### src/rtl/mem_byte_writer_if.sv
// Word stream and byte-memory write bundle for mem_byte_writer.
// slave: writer side (takes words, drives byte writes); master: source/array side.
interface mem_byte_writer_if #(
    parameter int ADDRESS_WIDTH = 16,
    parameter int DATA_WIDTH    = 32
);
    logic                     word_valid;
    logic [DATA_WIDTH-1:0]    word_data;
    logic                     word_last;
    logic                     word_ready;
    logic                     mem_we;
    logic [ADDRESS_WIDTH-1:0] mem_addr;
    logic [7:0]               mem_wdata;

    modport master (
        output word_valid, word_data, word_last,
        input  word_ready, mem_we, mem_addr, mem_wdata
    );

    modport slave (
        input  word_valid, word_data, word_last,
        output word_ready, mem_we, mem_addr, mem_wdata
    );
endinterface

### src/rtl/mem_byte_writer.sv
// Serialises 32-bit words into little-endian byte writes to the memory array.
// Ports: clk, rst (sync, active-high), start/base_addr session control,
//   bus (word stream in, byte writes out), busy, done, word_count, checksum.
// Optional macro MEM_BYTE_WRITER_CHECKSUM_EN enables the running byte sum;
//   without it checksum is tied to zero.
module mem_byte_writer #(
    parameter int ADDRESS_WIDTH = 16,
    parameter int DATA_WIDTH    = 32
) (
    input  logic                     clk,
    input  logic                     rst,
    input  logic                     start,
    input  logic [ADDRESS_WIDTH-1:0] base_addr,
    mem_byte_writer_if.slave         bus,
    output logic                     busy,
    output logic                     done,
    output logic [ADDRESS_WIDTH-1:0] word_count,
    output logic [7:0]               checksum
);

    typedef enum logic [1:0] {IDLE, ACCEPT, WRITE, DONE} state_t;

    state_t                   state, state_n;
    logic [ADDRESS_WIDTH-1:0] ptr, ptr_n;
    logic [ADDRESS_WIDTH-1:0] cnt_n;
    logic [1:0]               idx, idx_n;
    logic [DATA_WIDTH-1:0]    word, word_n;
    logic                     last, last_n;
    logic [7:0]               byte_sel;

    // Byte idx of the latched word, LSB first.
    assign byte_sel = word[{idx, 3'b000} +: 8];

    always_ff @(posedge clk) begin
        if (rst) begin
            state      <= IDLE;
            ptr        <= '0;
            idx        <= '0;
            word       <= '0;
            last       <= 1'b0;
            word_count <= '0;
        end else begin
            state      <= state_n;
            ptr        <= ptr_n;
            idx        <= idx_n;
            word       <= word_n;
            last       <= last_n;
            word_count <= cnt_n;
        end
    end

    always_comb begin
        state_n        = state;
        ptr_n          = ptr;
        idx_n          = idx;
        word_n         = word;
        last_n         = last;
        cnt_n          = word_count;
        bus.word_ready = 1'b0;
        bus.mem_we     = 1'b0;
        bus.mem_addr   = '0;
        bus.mem_wdata  = '0;
        busy           = (state != IDLE);
        done           = 1'b0;
        unique case (state)
            IDLE: begin
                if (start) begin
                    ptr_n   = base_addr;
                    cnt_n   = '0;
                    state_n = ACCEPT;
                end
            end
            ACCEPT: begin
                bus.word_ready = 1'b1;
                if (bus.word_valid) begin
                    word_n  = bus.word_data;
                    last_n  = bus.word_last;
                    idx_n   = 2'd0;
                    state_n = WRITE;
                end
            end
            WRITE: begin
                bus.mem_we    = 1'b1;
                bus.mem_addr  = ptr;
                bus.mem_wdata = byte_sel;
                ptr_n         = ptr + ADDRESS_WIDTH'(1);
                idx_n         = idx + 2'd1;
                if (idx == 2'd3) begin
                    cnt_n   = word_count + ADDRESS_WIDTH'(1);
                    state_n = last ? DONE : ACCEPT;
                end
            end
            DONE: begin
                done    = 1'b1;
                state_n = IDLE;
            end
            default: state_n = IDLE;
        endcase
    end

`ifdef MEM_BYTE_WRITER_CHECKSUM_EN
    logic [7:0] sum_q;

    always_ff @(posedge clk) begin
        if (rst) begin
            sum_q <= '0;
        end else if (state == IDLE && start) begin
            sum_q <= '0;
        end else if (state == WRITE) begin
            sum_q <= sum_q + byte_sel;
        end
    end

    assign checksum = sum_q;
`else
    assign checksum = '0;
`endif

endmodule

### src/flat_wrapper.sv
// flat-port wrapper written by rule: the top's interface ports become plain ports
module mem_byte_writer_flat 
#(
    parameter int ADDRESS_WIDTH = 16,
    parameter int DATA_WIDTH    = 32
)
  (clk, rst, start, base_addr, busy, done, word_count, checksum, bus_word_valid, bus_word_data, bus_word_last, bus_word_ready, bus_mem_we, bus_mem_addr, bus_mem_wdata);
  mem_byte_writer_if #(.ADDRESS_WIDTH(ADDRESS_WIDTH), .DATA_WIDTH(DATA_WIDTH)) bus_i ();
  input  logic clk;
  input  logic rst;
  input  logic start;
  input  logic [ADDRESS_WIDTH-1:0] base_addr;
  output logic busy;
  output logic done;
  output logic [ADDRESS_WIDTH-1:0] word_count;
  output logic [7:0] checksum;
  input wire logic [$bits(bus_i.word_valid)-1:0] bus_word_valid;
  input wire logic [$bits(bus_i.word_data)-1:0] bus_word_data;
  input wire logic [$bits(bus_i.word_last)-1:0] bus_word_last;
  output wire logic [$bits(bus_i.word_ready)-1:0] bus_word_ready;
  output wire logic [$bits(bus_i.mem_we)-1:0] bus_mem_we;
  output wire logic [$bits(bus_i.mem_addr)-1:0] bus_mem_addr;
  output wire logic [$bits(bus_i.mem_wdata)-1:0] bus_mem_wdata;
  assign bus_i.word_valid = bus_word_valid;
  assign bus_i.word_data = bus_word_data;
  assign bus_i.word_last = bus_word_last;
  assign bus_word_ready = bus_i.word_ready;
  assign bus_mem_we = bus_i.mem_we;
  assign bus_mem_addr = bus_i.mem_addr;
  assign bus_mem_wdata = bus_i.mem_wdata;
  mem_byte_writer #(.ADDRESS_WIDTH(ADDRESS_WIDTH), .DATA_WIDTH(DATA_WIDTH)) u_core (.clk(clk), .rst(rst), .start(start), .base_addr(base_addr), .bus(bus_i), .busy(busy), .done(done), .word_count(word_count), .checksum(checksum));
endmodule
### config.mk
export PLATFORM = ihp-sg13g2
export DESIGN_NAME = mem_byte_writer_flat
export DESIGN_NICKNAME = d
export VERILOG_FILES = /design/src/rtl/mem_byte_writer_if.sv /design/src/rtl/mem_byte_writer.sv /design/src/flat_wrapper.sv
export SDC_FILE = /design/constraint.sdc
export NUM_CORES = 1
export LEC_CHECK = 0
export BUFFER_PORTS_ARGS = -buffer_cell sg13g2_buf_2
export CORE_ASPECT_RATIO = 1.4
export CORE_MARGIN = 22
export CORE_UTILIZATION = 46
export CTS_CLUSTER_SIZE = 7
export DETAILED_ROUTE_END_ITERATION = 10
export PLACE_DENSITY = 0.7
export SYNTH_ARGS = -nofsm -noshare
export SYNTH_HDL_FRONTEND = slang
export SYNTH_SLANG_ARGS = --single-unit
export TNS_END_PERCENT = 1
### constraint.sdc
create_clock -name clk -period 3 [get_ports clk]
set_input_delay 0.3 -clock clk [delete_from_list [all_inputs] [get_ports clk]]
set_output_delay 0.3 -clock clk [all_outputs]
set_load 0.02 [all_outputs]
== Yosys cells after proc, flatten, opt, wreduce, memory -nomap -nowiden ==
Index checks and enable logic that the tools add are counted.
Operators by class
  $add $sub $neg: 3
  reduce and logical (&&, ||, !) cells: 9
  shifts and indexed selects: 1
  equality and inequality tests: 7
  mux-type cells: 17
Operators with widths (number)
  16-bit 2-to-1 mux: 4
  16-bit case mux with 2 select lines: 2
  16-bit by 1-bit adder with 16-bit output, second input constant: 2
  32-bit by 6-bit variable part select with 8-bit output: 1
  2-bit 2-to-1 mux: 5
  8-bit 2-to-1 mux: 1
  2-bit case mux with 4 select lines: 1
  2-bit == test, second input constant: 3
  2-bit AND reduction: 3
  3-bit AND reduction: 2
  2-bit nonzero test: 3
  2-bit != test, second input constant: 2
  2-bit case mux with 2 select lines: 1
  1-bit 2-to-1 mux: 3
  2-bit by 1-bit adder with 2-bit output, second input constant: 1
  2-bit by 1-bit == test with 1-bit output, second input constant: 1
  2-bit logical NOT: 1
  2-bit by 1-bit != test with 1-bit output, second input constant: 1
Storage, ports and cells
  flip-flop bits (word level): 69
  input port bits: 53
  output and inout bits: 52

== Depth between registers and ports, before layout ==
  depth after elaboration: 3
  gate-level depth with buffers: 8
  gate-level depth less buffers: 5

== Worst setup path after synthesis ==
Ideal clock, no wire load.
  kind: reg-to-output
  start: register u_core.state[1]
  end: output bus_mem_addr[13]
  arrival time: 803 ps
  data required time: 2700 ps
  slack: 1897 ps
  cell stages (with the launch flop): 7
  path buffers: 3
  cell sequence: dfrbpq_1 > buf_8 > nand2b_2 > inv_2 > buf_2 > buf_2 > and2_1
Between the ends
  longest elaborated chain between the ends: 2
RTL lines
  start, declared: line mem_byte_writer.sv:23  | state_t state, state_n;
  start signal, assigned: line mem_byte_writer.sv:43  | state <= state_n;
  2-bit == test: line mem_byte_writer.sv:65  | unique case (state)
  16-bit 2-to-1 mux: line mem_byte_writer.sv:65
  end, declared: line flat_wrapper.sv:22  | output wire logic [$bits(bus_i.mem_addr)-1:0] bus_mem_addr;
Every way passes these cells.

== Worst setup path after layout ==
  start: register u_core.idx[0]
  end: output bus_mem_wdata[5]
Between the ends
  longest elaborated chain between the ends: 2
RTL lines
  start, declared: line mem_byte_writer.sv:26  | logic [1:0] idx, idx_n;
  start signal, assigned: line mem_byte_writer.sv:45  | idx <= idx_n;
  32-bit by 6-bit variable part select with 8-bit output: line mem_byte_writer.sv:32  | assign byte_sel = word[{idx, 3'b000} +: 8];
  8-bit 2-to-1 mux: line mem_byte_writer.sv:65
  end, declared: line flat_wrapper.sv:23  | output wire logic [$bits(bus_i.mem_wdata)-1:0] bus_mem_wdata;
Every way passes these cells.

==> flow_summary.toml <==
[finish]
final_area_um2 = 9295
layout_common_cells = "buf_2, nand2_1, dfrbpq_1, tiehi, a21oi_1"
diodes = 0
drive_gt1_share_pct = 19.07
layout_commonest_cell = "buf_2"
n_fill_cell = 856
final_net_count = 689
final_core_util_pct = 59.44
area_delta_synth_final_pct = 27.92

[sta]
rsz0062_at_grt = "false"
hold_viol = 0
relSlewSlack_pct = 86.38
fin_setup_tns_ns = 0
timing.fmax_mhz = 576.6
min_period_ns = 1.734
tightest_slew_ns = 0.3414
setup_violations = 0
fin_crit_sh_pct = 57.81
slew_viol_final = 0
drv_fanout = 1
clock_skew_ns = 0.008486

[routing]
first_pass_iters = 4
drt_wl_total_mm = 15.96
metal4_length_um = 410
metal2_length_mm = 8.962
route.metal3.wl_mm = 6.580
drtIter0Drc = 245
postRouteAntennaNets = 0
drc = 0
routed_via_density = 5.684
num_vias = 3666
wl_per_cell_um = 24.75

[yosys]
synth_seq_cells = 69
syn_avg_cell_area_um2 = 15.90
synth_compound_area_share_pct = 11.53
synth_cells = 457
synth_comb_area_leader = "simple AND/OR/NAND/NOR gates"
netlist_area_um2 = 7267
ys_seq_area_share_pct = 46.52
yosysTopAreaCell = "dfrbpq_1"
muxShareOfSynthArea_pct = 6.442
synthSimpleGateAreaFrac_pct = 27.54
synth_warnings = 1
ys_types = 36
synth_top_area_share_pct = 46.52
synthXorXnorAreaFrac_pct = 0.3995
synth_top_flop_cell = "dfrbpq_1"
synth.area.top_cells = "dfrbpq_1, nand2_1, a21oi_1"

[placed_design]
dpl-instance-area_um2 = 8486
hpwl_mm = 12.60
io_buffers = 96
place.gp.congestion = 0.5393

[worst_setup_path]
critPathLaunch = "u_core.idx[0]$_SDFFE_PP0P_"
setup.worst_path.class = "register to output port"
worstPathRequired_ns = 2.70
path_delay_family = "buffers and inverters"
worst_path_largest_cell_delay_ns = 0.33
path_buf_inv = 2
path_cells = "buf_1 -> mux4_1 -> and2_1 -> buf_2"
end_kind = "output port"
cp_max_fo = 8
critPathSlowestCell = "dfrbpq_1"
cp_data_arrival_time_ns = 1.43
crit_path_start_kind = "register"
r2r_start = "u_core.idx[0]$_SDFFE_PP0P_"

[die]
start_util_pct = 46.47
fp.dieArea_um2 = 28950
rows = 39
dieHeight_um = 192.7
taps = 0
die_w_um = 150.2
io-pin-count = 105
core_area_um2 = 15640

[grt]
grt-ovfl-total = 0
antenna_found_initial = 0
grt.total_usage_pct = 7.742
grt_pass1_wl_mm = 24.56
grt_pass1_vias = 3684
grt_max_degree = 17

[cts]
cts_buffer_depth = 2
clkTransAtPathRegs_ns = 0.03
cts_resized = 0
cts-root-buf = "buf_8"
clock_sinks = 69
cts_buffers = 17
cts_setup_buffers = 0
cts_htree_levels = 4
cts_tree = "built"
clk_latency_ns = 0.30
ctsHoldBuffers = 0

[run_status]
violations = "max-fanout violations"
outcome = "complete, but fails checks"

[power]
seq_power_share_pct = 50.3
p_int_mw = 2.173
leakage_nw = 444.7
p_sw_mw = 0.4508
power_density_nw_per_um2 = 282.3
switching_share_pct = 17.18
totalPowerFinal_mw = 2.624
ir_worst_vdd_v = 0.002447
pwr-share-clk_pct = 43.2
p_comb_share_pct = 6.5

[min_path]
hold_path_class = "input pin to register"
min_from = "rst"

[job]
cap_violations = 0
-- synthesized netlist by cell type, types with 3 or more instances --
| library cell | count |
|---|---|
| buf_8 | 3 |
| o21ai_1 | 20 |
| and4_1 | 5 |
| a221oi_1 | 12 |
| nand3b_1 | 8 |
| nor2_2 | 3 |
| nor3_1 | 11 |
| a21oi_1 | 48 |
| buf_1 | 19 |
| nand2b_1 | 5 |
| and2_1 | 33 |
| nand3_1 | 8 |
| nand2_1 | 79 |
| nand4_1 | 15 |
| inv_1 | 13 |
| buf_4 | 4 |
| nor2_1 | 29 |
| buf_2 | 21 |
| mux2_1 | 9 |
| mux4_1 | 8 |
| dfrbpq_1 | 69 |
| nor4_1 | 6 |
| or3_1 | 5 |
| nor4_2 | 3 |
| or2_1 | 5 |
-- state kept, by name, indices dropped and copies added (netlist names) --
signal	flops
u_core.idx	2
u_core.last	1
u_core.ptr	16
u_core.state	2
u_core.word	32
u_core.word_count	16
-- metal layers --
layer | up-vias | track usage [%] | part of all wire, %
Metal2 | 1653 | 20.81 | 56
Metal5 | - | 0 | 0.044
Metal3 | 81 | 11.28 | 41
Metal4 | 2 | 0 | 2.6
Metal1 | 1930 | - | -
-- power by group through the flow --
stage               Sequential [mW]  Combinational, mW  Clock [mW]
global placement               1.33              0.165           0
detailed placement             1.33              0.168           0
global route                   1.32              0.189        1.19
CTS                            1.32              0.169        1.15
finish                         1.32              0.171        1.13
floorplan                      1.32              0.131           0
-- area by class of cell --
cell class              count  area, um2  share of cell area, %
repair buffers            132       1132                  12.18
flip-flops and latches     69       3380                  36.37
tie cells                  77      558.8                  6.012
clock buffers              17      749.3                  8.062
clock inverters            11      59.88                 0.6442
inverters                  14      78.02                 0.8394
multi-input cells         325       3337                  35.90
-- cell families (layout without fill, tap and decap cells) --
logic type	Yosys count	in the layout
other	2	77
DFF	69	69
xor gates and xnor gates	2	2
AOI/OAI and AO/OA	84	84
buffers and inverters	61	174
muxes	17	17
and+or+nand+nor	222	222
-- per-stage QoR --
stage / std cells / hold WS (ns) / setup WS (ns)
final: 645 / 0.1666 / 1.266
after global routing: 645 / 0.1534 / 1.181
after CTS: 645 / 0.1504 / 1.229
after detailed placement: 617 / 0.2923 / 1.549
after global placement: 617 / 0.2864 / 1.574
after floorplan: 532 / 0.2772 / 1.897
-- path summary, 6_finish.rpt --
check / endpoint / slack, ns / cells past startpoint
max reg2reg: u_core.word_count[2]$_SDFFE_PP0P_ / 1.56 / 6
max: bus_mem_wdata[5] / 1.27 / 4
min reg2reg: u_core.word[10]$_SDFFE_PP0P_ / 0.30 / 2
min: u_core.ptr[1]$_SDFFE_PP0P_ / 0.17 / 2
Note: power is estimated with default switching activity, not from simulation.
